File: config.mk
export PLATFORM = ihp-sg13g2
export DESIGN_NAME = multicycle_ctrl_v2_flat
export DESIGN_NICKNAME = d
export VERILOG_FILES = /design/src/rtl/multicycle_ctrl_v2_if.sv /design/src/rtl/multicycle_ctrl_v2.sv /design/src/flat_wrapper.sv
export SDC_FILE = /design/constraint.sdc
export NUM_CORES = 1
export LEC_CHECK = 0
export BUFFER_PORTS_ARGS = -buffer_cell sg13g2_buf_4
export CAP_MARGIN = 20
export CORE_AREA = 20 20 83 86
export CTS_BUF_LIST = sg13g2_buf_8
export DETAILED_ROUTE_END_ITERATION = 10
export DIE_AREA = 0 0 103 106
export PLACE_DENSITY = 0.64
export SLEW_MARGIN = 10
export SYNTH_ARGS = -nofsm -noshare
export SYNTH_HDL_FRONTEND = slang
export SYNTH_SLANG_ARGS = --single-unit
File: constraint.sdc
create_clock -name clk -period 1.2 [get_ports clk]
set_clock_uncertainty 0.1 [all_clocks]
set_input_delay 0.06 -clock clk [delete_from_list [all_inputs] [get_ports clk]]
set_output_delay 0.06 -clock clk [all_outputs]
set_load 0.005 [all_outputs]
File: src/rtl/multicycle_ctrl_v2_if.sv
// Control bus between the multicycle controller and the shared-memory datapath.
// master: controller side (reads opcode/mem_ready, drives strobes and selects).
// slave:  datapath side.
interface multicycle_ctrl_v2_if;
    logic [6:0] opcode;
    logic       mem_ready;
    logic       i_or_d;
    logic       ce;
    logic       oce;
    logic       wre;
    logic       pc_we;
    logic       pc_we_cond;
    logic [1:0] pc_src;
    logic [1:0] mem_to_reg;
    logic       ir_we;
    logic       reg_we;
    logic [1:0] alu_src_a;
    logic [1:0] alu_src_b;
    logic [1:0] alu_op;
    logic       illegal;

    modport master (
        input  opcode, mem_ready,
        output i_or_d, ce, oce, wre, pc_we, pc_we_cond, pc_src, mem_to_reg,
               ir_we, reg_we, alu_src_a, alu_src_b, alu_op, illegal
    );

    modport slave (
        output opcode, mem_ready,
        input  i_or_d, ce, oce, wre, pc_we, pc_we_cond, pc_src, mem_to_reg,
               ir_we, reg_we, alu_src_a, alu_src_b, alu_op, illegal
    );
endinterface

File: src/rtl/multicycle_ctrl_v2.sv
// Main FSM of the multicycle RV32 core: memory strobes, PC/IR/regfile enables,
// ALU operand and operation selects. Memory states (FETCH, MEM_READ, MEM_WRITE)
// are held MEM_LAT cycles, or until mem_ready when MEM_HANDSHAKE_EN is defined.
// Outputs are a decode of the current state, so async rst drops them at once.
module multicycle_ctrl_v2 #(
    parameter int unsigned MEM_LAT = 1,
    parameter int unsigned CNT_W   = 4
) (
    input logic                 clk,
    input logic                 rst,
    multicycle_ctrl_v2_if.master bus
);

    typedef enum logic [3:0] {
        IDLE      = 4'd0,
        FETCH     = 4'd1,
        DECODE    = 4'd2,
        MEM_ADDR  = 4'd3,
        MEM_READ  = 4'd4,
        WB_MEM    = 4'd5,
        MEM_WRITE = 4'd6,
        EXEC_R    = 4'd7,
        EXEC_I    = 4'd8,
        WB_ALU    = 4'd9,
        BRANCH    = 4'd10,
        JAL       = 4'd11,
        LUI       = 4'd12,
        TRAP      = 4'd13
    } state_t;

    state_t state;
    state_t nextState;
    logic   memDone;

`ifdef MEM_HANDSHAKE_EN
    assign memDone = bus.mem_ready;
`else
    localparam logic [CNT_W-1:0] LAST_CNT = CNT_W'(MEM_LAT - 1);

    logic [CNT_W-1:0] waitCnt;
    logic             memState;

    assign memState = (state == FETCH) || (state == MEM_READ) || (state == MEM_WRITE);
    assign memDone  = (waitCnt == LAST_CNT);

    // Wait counter: counts held cycles of a memory state, zero on every entry.
    always_ff @(posedge clk or posedge rst) begin
        if (rst)
            waitCnt <= '0;
        else if (memState && (nextState == state))
            waitCnt <= waitCnt + CNT_W'(1);
        else
            waitCnt <= '0;
    end
`endif

    // State register.
    always_ff @(posedge clk or posedge rst) begin
        if (rst)
            state <= IDLE;
        else
            state <= nextState;
    end

    // Next-state and control decode; every output defaults to 0.
    always_comb begin
        nextState      = state;
        bus.i_or_d     = 1'b0;
        bus.ce         = 1'b0;
        bus.oce        = 1'b0;
        bus.wre        = 1'b0;
        bus.pc_we      = 1'b0;
        bus.pc_we_cond = 1'b0;
        bus.pc_src     = 2'b00;
        bus.mem_to_reg = 2'b00;
        bus.ir_we      = 1'b0;
        bus.reg_we     = 1'b0;
        bus.alu_src_a  = 2'b00;
        bus.alu_src_b  = 2'b00;
        bus.alu_op     = 2'b00;
        bus.illegal    = 1'b0;
        case (state)
            IDLE: nextState = FETCH;
            FETCH: begin
                bus.ce        = 1'b1;
                bus.oce       = 1'b1;
                bus.alu_src_b = 2'b01;
                bus.ir_we     = memDone;
                bus.pc_we     = memDone;
                if (memDone) nextState = DECODE;
            end
            DECODE: begin
                bus.alu_src_b = 2'b10;
                case (bus.opcode)
                    7'h03, 7'h23: nextState = MEM_ADDR;
                    7'h33:        nextState = EXEC_R;
                    7'h13:        nextState = EXEC_I;
                    7'h63:        nextState = BRANCH;
                    7'h6F:        nextState = JAL;
                    7'h37:        nextState = LUI;
                    default:      nextState = TRAP;
                endcase
            end
            MEM_ADDR: begin
                bus.alu_src_a = 2'b01;
                bus.alu_src_b = 2'b10;
                nextState     = (bus.opcode == 7'h23) ? MEM_WRITE : MEM_READ;
            end
            MEM_READ: begin
                bus.i_or_d = 1'b1;
                bus.ce     = 1'b1;
                bus.oce    = 1'b1;
                if (memDone) nextState = WB_MEM;
            end
            WB_MEM: begin
                bus.reg_we     = 1'b1;
                bus.mem_to_reg = 2'b01;
                nextState      = FETCH;
            end
            MEM_WRITE: begin
                bus.i_or_d = 1'b1;
                bus.ce     = 1'b1;
                bus.oce    = 1'b1;
                bus.wre    = 1'b1;
                if (memDone) nextState = FETCH;
            end
            EXEC_R: begin
                bus.alu_src_a = 2'b01;
                bus.alu_op    = 2'b10;
                nextState     = WB_ALU;
            end
            EXEC_I: begin
                bus.alu_src_a = 2'b01;
                bus.alu_src_b = 2'b10;
                bus.alu_op    = 2'b11;
                nextState     = WB_ALU;
            end
            WB_ALU: begin
                bus.reg_we = 1'b1;
                nextState  = FETCH;
            end
            BRANCH: begin
                bus.alu_src_a  = 2'b01;
                bus.alu_op     = 2'b01;
                bus.pc_we_cond = 1'b1;
                bus.pc_src     = 2'b01;
                nextState      = FETCH;
            end
            JAL: begin
                bus.reg_we     = 1'b1;
                bus.mem_to_reg = 2'b10;
                bus.pc_we      = 1'b1;
                bus.pc_src     = 2'b01;
                nextState      = FETCH;
            end
            LUI: begin
                bus.alu_src_a = 2'b10;
                bus.alu_src_b = 2'b10;
                nextState     = WB_ALU;
            end
            TRAP: begin
                bus.illegal = 1'b1;
                nextState   = TRAP;
            end
            default: nextState = IDLE;
        endcase
    end

endmodule
File: src/flat_wrapper.sv
// flat-port wrapper written by rule: the top's interface ports become plain ports
module multicycle_ctrl_v2_flat 
#(
    parameter int unsigned MEM_LAT = 1,
    parameter int unsigned CNT_W   = 4
)
  (clk, rst, bus_opcode, bus_mem_ready, bus_i_or_d, bus_ce, bus_oce, bus_wre, bus_pc_we, bus_pc_we_cond, bus_pc_src, bus_mem_to_reg, bus_ir_we, bus_reg_we, bus_alu_src_a, bus_alu_src_b, bus_alu_op, bus_illegal);
  multicycle_ctrl_v2_if bus_i ();
  input logic clk;
  input logic rst;
  input wire logic [$bits(bus_i.opcode)-1:0] bus_opcode;
  input wire logic [$bits(bus_i.mem_ready)-1:0] bus_mem_ready;
  output wire logic [$bits(bus_i.i_or_d)-1:0] bus_i_or_d;
  output wire logic [$bits(bus_i.ce)-1:0] bus_ce;
  output wire logic [$bits(bus_i.oce)-1:0] bus_oce;
  output wire logic [$bits(bus_i.wre)-1:0] bus_wre;
  output wire logic [$bits(bus_i.pc_we)-1:0] bus_pc_we;
  output wire logic [$bits(bus_i.pc_we_cond)-1:0] bus_pc_we_cond;
  output wire logic [$bits(bus_i.pc_src)-1:0] bus_pc_src;
  output wire logic [$bits(bus_i.mem_to_reg)-1:0] bus_mem_to_reg;
  output wire logic [$bits(bus_i.ir_we)-1:0] bus_ir_we;
  output wire logic [$bits(bus_i.reg_we)-1:0] bus_reg_we;
  output wire logic [$bits(bus_i.alu_src_a)-1:0] bus_alu_src_a;
  output wire logic [$bits(bus_i.alu_src_b)-1:0] bus_alu_src_b;
  output wire logic [$bits(bus_i.alu_op)-1:0] bus_alu_op;
  output wire logic [$bits(bus_i.illegal)-1:0] bus_illegal;
  assign bus_i.opcode = bus_opcode;
  assign bus_i.mem_ready = bus_mem_ready;
  assign bus_i_or_d = bus_i.i_or_d;
  assign bus_ce = bus_i.ce;
  assign bus_oce = bus_i.oce;
  assign bus_wre = bus_i.wre;
  assign bus_pc_we = bus_i.pc_we;
  assign bus_pc_we_cond = bus_i.pc_we_cond;
  assign bus_pc_src = bus_i.pc_src;
  assign bus_mem_to_reg = bus_i.mem_to_reg;
  assign bus_ir_we = bus_i.ir_we;
  assign bus_reg_we = bus_i.reg_we;
  assign bus_alu_src_a = bus_i.alu_src_a;
  assign bus_alu_src_b = bus_i.alu_src_b;
  assign bus_alu_op = bus_i.alu_op;
  assign bus_illegal = bus_i.illegal;
  multicycle_ctrl_v2 #(.MEM_LAT(MEM_LAT), .CNT_W(CNT_W)) u_core (.clk(clk), .rst(rst), .bus(bus_i));
endmodule
==> run_results.csv, run 1 <==
group,metric,value,unit
timing,worst_slew_margin_rel,91.3,%
power_and_ir_drop,leakagePower,137,nW
synth,syn-instance-count,102,
synth,synth_top_area_share,30.2,%
timing,final.setup.tns,0,ns
global_routing,grt_start_max_net_pins,9,
power_and_ir_drop,pwr_density_cell,928,nW/um2
timing,timing.final.ws_setup,0.0836,ns
timing,tightestPinTransition,0.219,ns
placed_design,dp.cells,136,
layout,commonest_non_fill_non_tap_cells_in_the_layout,"26 x buf_4, 15 x nor2_1, 12 x o21ai_1",
clock_network,cts.htree.levels,1,
global_routing,metal4_usage,0,%
global_routing,groute.usage.overall,3.90,%
drt,drt_wl_total,2830,um
global_routing,grt_pass1_wl,4790,um
drt,drt_pass1_iterations,4,
placed_design,detailedPlacementHpwl,2420,um
layout,most_frequent_standard_cell_in_the_layout_excluding_fill_and_tap_cells,"buf_4",
layout,syn_to_final_growth,36.3,%
critical_path,worst_setup_path_end_kind,"output port",
die,floorplan.die.height,106,um
global_routing,grt_pass1_vias,791,
synth,postSynthRegisterBits,8,
drt,viasPerCell,5.34,
timing,final_number_of_hold_violating_endpoints,0,
drt,detailedRoute.firstIterationViolations,41,
global_routing,grt_antenna_before_repair,0,
synth,yosys.area.top_type,"dfrbpq_1",
synth,synth.top_cells.by_area,"dfrbpq_1 30%, nor2_1 8.4%, o21ai_1 8.4%, nand2_1 5.6%, nand2b_1 4.9%",
die,row_count,16,
clock_network,worstSkewPairLatency,0.12,ns
clock_network,cts_tree,"built",
timing,slew_violations,0,
drt,avg_wl_per_cell,20.4,um
synth,count_of_cell_types_in_the_netlist,29,
power_and_ir_drop,total_power,1.64,mW
placed_design,place_area,1690,um2
layout,design_area,1770,um2
drt,route.vias.total,742,
job,timing.max_cap.violations,0,
synth,postSynth.topFlopCell,"dfrbpq_1",
synth,avgSynthCellArea,12.7,um2
die,floorplan.core_area,3770,um2
clock_network,cts_buffers,3,
timing,drv_fanout,0,
critical_path,path_max_fanout,7,
placed_design,weighted_congestion_reported_at_the_end_of_routability_driven_placement,0.517,
critical_path,critical_path.max_stage_delay,0.25,ns
synth,synth-warning-count,1,
min_path,hp-class,"primary input to flip-flop",
timing,worst_case_hold_slack,0.116,ns
global_routing,grt.metal3_usage,5.56,%
power_and_ir_drop,irDropWorstVdd,6.23,mV
layout,insertedDiodeCount,0,
timing,max_clock_freq,896,MHz
layout,final_nets,151,
layout,final_core_util,46.9,%
drt,detail_route.drc_violations,0,
clock_network,ctsLongestPathBuffers,2,
critical_path,critical_path_required,1.04,ns
placed_design,placement.io_buffers,26,
critical_path,critical_path_launch_point_type,"flip-flop",
drt,postRouteAntennaNets,0,
placed_design,pre_cts_ws,0.126,ns
die,num_tap_cells,0,
clock_network,cts.reportedPaths.clkPinSlew,0.02,ns
timing,timing.final.crit_period,1.12,ns
critical_path,critical_path.cell_chain,"buf_2, nand2_1, nor2_1, or2_1, buf_4",
critical_path,timing_worst_setup_path_type,"flip-flop to output port",
critical_path,highest_delay_cell_along_the_critical_path,"dfrbpq_1",
global_routing,grtUsagemetal2,10.9,%
die,die_area,10900,um2
layout,finalNonFillerCells,139,
global_routing,grt-ovfl-total,0,
clock_network,clock_sinks,8,
die,io-pin-count,29,
clock_network,cts.repair_timing.setup_buffer_count,0,
synth,mappedNetlistArea,1300,um2
synth,mappedNetlistNets,112,
critical_path,critPathArrivalTime,0.96,ns
die,initial_utilization,34.4,%
timing,setup_viol,0,
outcome,status,"complete, no violations",
clock_network,clock_tree.root_cell,"buf_8",
die,die_w,103,um
synth,synth.yosys.seq_area_share,30.2,%
layout,drive_above_1_share,27.3,%
global_routing,globalRoute.busiestLayer,"Metal2",
timing,fin_crit_sh,93.0,%
what timing repair did:
item | in CTS | in global routing
resized for setup | 0 | 4
setup endpoints to repair | 0 | 4
hold buffers | 0 | 0
path summary, 6_finish.rpt:
path | from | to | slack, ns | cells after the start
max | u_core.state[0] | bus_alu_src_a[0] | 0.08 | 5
min | bus_opcode[1] | u_core.state[2] | 0.12 | 4
max reg2reg | u_core.state[0] | u_core.waitCnt[0] | 0.15 | 5
min reg2reg | u_core.waitCnt[3] | u_core.waitCnt[3] | 0.25 | 2
max in group asynchronous | rst | u_core.waitCnt[2] | 0.76 | 2
min in group asynchronous | rst | u_core.state[0] | 0.22 | 2
power by group:
part,total (mW),switching (mW),internal (mW)
registers,0.538,0.0657,0.472
clock network,0.250,0.0665,0.183
logic,0.855,0.392,0.463
registers in the layout, summed over array words and instances (netlist names):
name            flops
u_core.waitCnt      4
u_core.state        4
per-layer routing:
metal,wire (um),vias up,share of wire (%)
Metal1,-,424,-
Metal2,1710,314,60
Metal4,16,0,0.57
Metal3,1110,4,39
Metal5,0,-,0
cell type report:
class / instances / area [um2]
multi-input cells: 84 / 804
flip-flops and latches: 8 / 392
clock buffers: 3 / 70.8
repair buffers: 39 / 475
inverters: 4 / 21.8
tie cells: 1 / 7.26
fillers: 231 / 2000
Yosys cell counts, drive strengths merged, types with 2 or more instances:
cell type,n
a221oi,2
o21ai,12
nand2b,9
nor4,2
or2,2
and2,5
xor2,2
buf,5
nand2,10
inv,4
dfrbpq,8
nor2,17
nand3,3
a21oi,3
nor2b,5
nor3,6
worst max-delay path, delay by kind of cell, from the launching register on:
family | cells | cell delay (ns)
flip-flops | 1 | 0.25
buffers and inverters | 2 | 0.24
AND/OR/NAND/NOR | 3 | 0.34
cell families after synthesis:
group	count (synthesis)	share of synthesized area, %
AND/OR/NAND/NOR	62	42.7
flip-flops	8	30.2
XOR/XNOR	3	3.35
other	1	0.559
buffers and inverters	9	8.10
multiplexers	1	1.40
AO/OA/AOI/OAI	18	13.7
Note: power is estimated with default switching activity, not from simulation.
==> run 2, diff against run 1 <==
Settings changed: CELL_PAD_IN_SITES_DETAIL_PLACEMENT from default to 1, CELL_PAD_IN_SITES_GLOBAL_PLACEMENT from default to 1, PLACE_DENSITY 0.64 to 0.81.
==> run_results.csv, run 2 (same netlist as run 1, synthesis figures left out) <==
group,metric,value,unit
clock_network,cts.htree.levels,1,
clock_network,worstSkewPairLatency,0.12,ns
timing,worst_slew_margin_rel,91.7,%
clock_network,cts.reportedPaths.clkPinSlew,0.02,ns
placed_design,weighted_congestion_reported_at_the_end_of_routability_driven_placement,0.524,
power_and_ir_drop,irDropWorstVdd,5.72,mV
global_routing,grt-ovfl-total,0,
critical_path,critical_path.cell_chain,"nor4_2, buf_2, mux2_1, a221oi_1, a221oi_1",
power_and_ir_drop,leakagePower,122,nW
min_path,hp-class,"primary input to flip-flop",
timing,fin_crit_sh,98.9,%
critical_path,path_common_cell,"a221oi_1",
layout,syn_to_final_growth,36.6,%
clock_network,clock_sinks,8,
global_routing,grt_antenna_before_repair,0,
layout,reg_top3,"u_core.state (4), u_core.waitCnt (4)",
drt,avg_wl_per_cell,23.9,um
job,timing.max_cap.violations,0,
layout,fillerInstances,287,
layout,drive_above_1_share,29.7,%
critical_path,critical_path.max_stage_delay,0.21,ns
layout,multi_input_area,804,um2
die,io-pin-count,29,
die,initial_utilization,34.4,%
global_routing,grt_pass1_vias,771,
timing,tightestPinTransition,0.208,ns
global_routing,grt_pass1_wl,4930,um
timing,slew_violations,0,
timing,max_clock_freq,843,MHz
layout,seq_area,396,um2
drt,metal4_length,3,um
layout,final_nets,150,
drt,viasPerCell,5.50,
clock_network,holdBufCountCts,0,
layout,final_core_util,47.0,%
drt,drt_pass1_iterations,3,
placed_design,detailedPlacementHpwl,2760,um
critical_path,critPathArrivalTime,1.08,ns
layout,insertedDiodeCount,0,
drt,metal3WireLength,1260,um
drt,drt_wl_total,3300,um
timing,drv_fanout,0,
layout,most_frequent_standard_cell_in_the_layout_excluding_fill_and_tap_cells,"buf_4",
clock_network,cts_tree,"built",
layout,commonest_non_fill_non_tap_cells_in_the_layout,"27 x buf_4, 15 x nor2_1, 12 x o21ai_1",
critical_path,highest_delay_cell_along_the_critical_path,"dfrbpq_1",
die,die_w,103,um
drt,postRouteAntennaNets,0,
placed_design,placement.io_buffers,26,
timing,timing.final.crit_period,1.19,ns
placed_design,pre_cts_ws,0.110,ns
critical_path,critical_path_launch_point_type,"flip-flop",
die,floorplan.core_area,3770,um2
outcome,status,"complete, no violations",
die,die_area,10900,um2
critical_path,timing_worst_setup_path_type,"flip-flop to flip-flop",
drt,detail_route.drc_violations,0,
timing,setup_viol,0,
die,floorplan.die.height,106,um
drt,detailedRoute.firstIterationViolations,48,
critical_path,path_max_fanout,3,
critical_path,critical_path_required,1.09,ns
clock_network,clock_tree.root_cell,"buf_8",
global_routing,groute.usage.overall,4.23,%
timing,timing.final.ws_setup,0.0138,ns
clock_network,ctsLongestPathBuffers,2,
die,row_count,16,
clock_network,cts_buffers,3,
critical_path,worst_setup_path_end_kind,"flip-flop",
drt,metal2_length,2040,um
power_and_ir_drop,pwr_density_cell,956,nW/um2
drt,topRoutingLayerUsed,"Metal4",
die,num_tap_cells,0,
timing,final_number_of_hold_violating_endpoints,0,
global_routing,grt_start_max_net_pins,9,
drt,route.vias.total,759,
## run 2: critical path: cells and delay by family, from the launching register on
kind,cells,cell delay [ns]
mux,1,0.16
flops,1,0.21
simple gates,1,0.20
buf+inv,1,0.14
compound gates,2,0.25
## run 2: per-stage QoR
step	total power, mW	hold slack (ns)	area (um2)	TNS (ns)	cells
after floorplan	1.02	0.137	1300	0	102
after global placement	1.38	0.237	1670	0	133
after detailed placement	1.40	0.242	1670	0	133
after CTS	1.66	0.116	1740	0	136
after global routing	1.82	0.143	1770	-0.129	138
final	1.70	0.125	1770	0	138
## run 2: what timing repair did
item | CTS | global route
resized for setup | 0 | 7
setup buffers | 0 | 2
hold endpoints to repair | 0 | 0
endpoints found under the setup margin | 0 | 8
## run 2: worst paths after layout
path,startpoint,to,slack (ns),cells past startpoint
worst max-delay path,u_core.waitCnt[2],u_core.waitCnt[0],0.01,5
worst max register to register,u_core.waitCnt[2],u_core.waitCnt[0],0.01,5
worst min register to register,u_core.state[2],u_core.state[3],0.27,2
max in group asynchronous,rst,u_core.state[1],0.77,2
min in group asynchronous,rst,u_core.state[2],0.21,2
worst min-delay path,bus_opcode[1],u_core.state[2],0.12,4
## run 2: where the power goes
group          total [mW]  internal, mW  switching [mW]
registers           0.556         0.477          0.0792
logic               0.889         0.480           0.409
clock network       0.251         0.183          0.0680
total                1.70          1.14           0.556
## run 2: per-layer routing
layer | track usage, % | up-vias
Metal1 | - | 418
Metal2 | 12.4 | 339
Metal3 | 5.60 | 2
Metal4 | 0 | 0
Metal5 | 0 | -
## run 2: cell type report
class	instances	share of cell area, %
tie cells	1	0.409
clock buffers	3	3.99
flip-flops and latches	8	22.3
repair buffers	38	26.8
multi-input cells	84	45.3
inverters	4	1.23
==> run 3, diff against run 2 <==
Settings changed: RECOVER_POWER from default to 25.
==> run_results.csv, run 3 (same netlist as run 1, synthesis figures left out) <==
group,metric,value,unit
drt,postRouteAntennaNets,0,
drt,drt_pass1_iterations,3,
layout,insertedDiodeCount,0,
min_path,hp-class,"primary input to flip-flop",
power_and_ir_drop,power_switching_share,32.8,%
critical_path,path_max_fanout,3,
drt,detailedRoute.firstIterationViolations,48,
critical_path,worst_setup_path_end_kind,"flip-flop",
outcome,status,"complete, no violations",
global_routing,grt_start_max_net_pins,9,
placed_design,detailedPlacementHpwl,2760,um
layout,reg_top3,"u_core.state (4), u_core.waitCnt (4)",
placed_design,weighted_congestion_reported_at_the_end_of_routability_driven_placement,0.524,
timing,max_clock_freq,843,MHz
die,die_area,10900,um2
die,die_w,103,um
clock_network,clock_tree.root_cell,"buf_8",
clock_network,clock_sinks,8,
layout,final_nets,150,
global_routing,grt_pass1_wl,4930,um
timing,setup_viol,0,
power_and_ir_drop,irDropWorstVdd,5.72,mV
power_and_ir_drop,leakagePower,122,nW
timing,timing.final.crit_period,1.19,ns
layout,syn_to_final_growth,36.6,%
timing,tightestPinTransition,0.208,ns
clock_network,cts.reportedPaths.clkPinSlew,0.02,ns
power_and_ir_drop,comb_power_share,52.4,%
power_and_ir_drop,pwr_density_cell,956,nW/um2
clock_network,cts_buffers,3,
power_and_ir_drop,cellInternalPower,1.14,mW
layout,design_area,1770,um2
die,floorplan.die.height,106,um
die,initial_utilization,34.4,%
timing,fin_crit_sh,98.9,%
layout,final_core_util,47.0,%
drt,route.vias.total,761,
drt,metal3WireLength,1260,um
placed_design,place_area,1670,um2
placed_design,placement.io_buffers,26,
critical_path,critical_path_required,1.09,ns
drt,viasPerCell,5.51,
drt,metal2_length,2040,um
job,timing.max_cap.violations,0,
power_and_ir_drop,power.switching,0.556,mW
timing,drv_fanout,0,
drt,drt_wl_total,3310,um
drt,avg_wl_per_cell,24.0,um
clock_network,ctsLongestPathBuffers,2,
power_and_ir_drop,power.share.clock,14.8,%
die,floorplan.core_area,3770,um2
layout,fillerInstances,287,
layout,drive_above_1_share,29.0,%
global_routing,groute.usage.overall,4.23,%
critical_path,timing_worst_setup_path_type,"flip-flop to flip-flop",
global_routing,grt_pass1_vias,771,
die,row_count,16,
critical_path,critPathArrivalTime,1.08,ns
global_routing,grt-ovfl-total,0,
timing,final_number_of_hold_violating_endpoints,0,
drt,detail_route.drc_violations,0,
critical_path,critical_path_launch_point_type,"flip-flop",
power_and_ir_drop,power_frac_seq,32.8,%
die,num_tap_cells,0,
layout,commonest_non_fill_non_tap_cells_in_the_layout,"26 x buf_4, 15 x nor2_1, 12 x o21ai_1",
drt,metal4_length,3,um
clock_network,cts.htree.levels,1,
die,io-pin-count,29,
timing,slew_violations,0,
clock_network,worstSkewPairLatency,0.12,ns
layout,most_frequent_standard_cell_in_the_layout_excluding_fill_and_tap_cells,"buf_4",
clock_network,cts_tree,"built",
global_routing,grt_antenna_before_repair,0,
timing,worst_slew_margin_rel,91.7,%
==> run 3: changes by cell type in the layout (fill, tap and decap cells not counted), sizes merged <==
cell,change
buf,-1
dlygate4sd2,+1
==> run 3: power by group through the flow <==
stage               logic, mW  clock network [mW]  registers [mW]
floorplan               0.497                   0           0.523
global placement        0.834                   0           0.548
detailed placement      0.849                   0           0.552
CTS                     0.855               0.254           0.551
global route            0.987               0.261           0.569
finish                  0.889               0.251           0.556
==> run 3: worst paths after layout <==
path | from | endpoint | slack [ns] | cells after the start
min | bus_opcode[1] | u_core.state[2] | 0.12 | 4
max | u_core.waitCnt[2] | u_core.waitCnt[0] | 0.01 | 5
max reg2reg | u_core.waitCnt[2] | u_core.waitCnt[0] | 0.01 | 5
min reg2reg | u_core.state[2] | u_core.state[3] | 0.27 | 2
max in group asynchronous | rst | u_core.state[1] | 0.63 | 2
min in group asynchronous | rst | u_core.state[2] | 0.35 | 2
==> run 3: metrics by stage <==
stage | power (mW) | hold slack (ns) | setup TNS, ns | cells | setup WS, ns
detailed placement | 1.40 | 0.242 | 0 | 133 | 0.110
global placement | 1.38 | 0.237 | 0 | 133 | 0.132
global route | 1.82 | 0.143 | -0.129 | 138 | -0.0744
finish | 1.70 | 0.125 | 0 | 138 | 0.0131
CTS | 1.66 | 0.116 | 0 | 136 | 0.00349
floorplan | 1.02 | 0.137 | 0 | 102 | 0.175
==> run 3: layout make-up <==
| cell class | instances | area [um2] | share of cell area, % |
|---|---|---|---|
| timing repair buffer | 38 | 475 | 26.8 |
| inverter | 4 | 21.8 | 1.23 |
| multi-input combinational | 84 | 804 | 45.3 |
| sequential | 8 | 396 | 22.3 |
| tie | 1 | 7.26 | 0.409 |
| clock buffer | 3 | 70.8 | 3.99 |
==> run 3: layer usage <==
layer	global-route usage (%)	part of all wire, %	vias up
Metal5	0	0	-
Metal4	0	0.091	0
Metal3	5.60	38	2
Metal2	12.4	62	341
Metal1	-	-	418
==> run 3: repair_timing <==
action                                  CTS  global route
endpoints found under the setup margin    0             8
setup buffers                             0             2
gates resized for setup                   0             7
hold buffers                              0             0
==> run 3: critical path, stage by stage (launching register included) <==
cell,delay [ns]
dfrbpq_1,0.21
nor4_2,0.20
buf_2,0.14
mux2_1,0.16
a221oi_1,0.13
a221oi_1,0.12
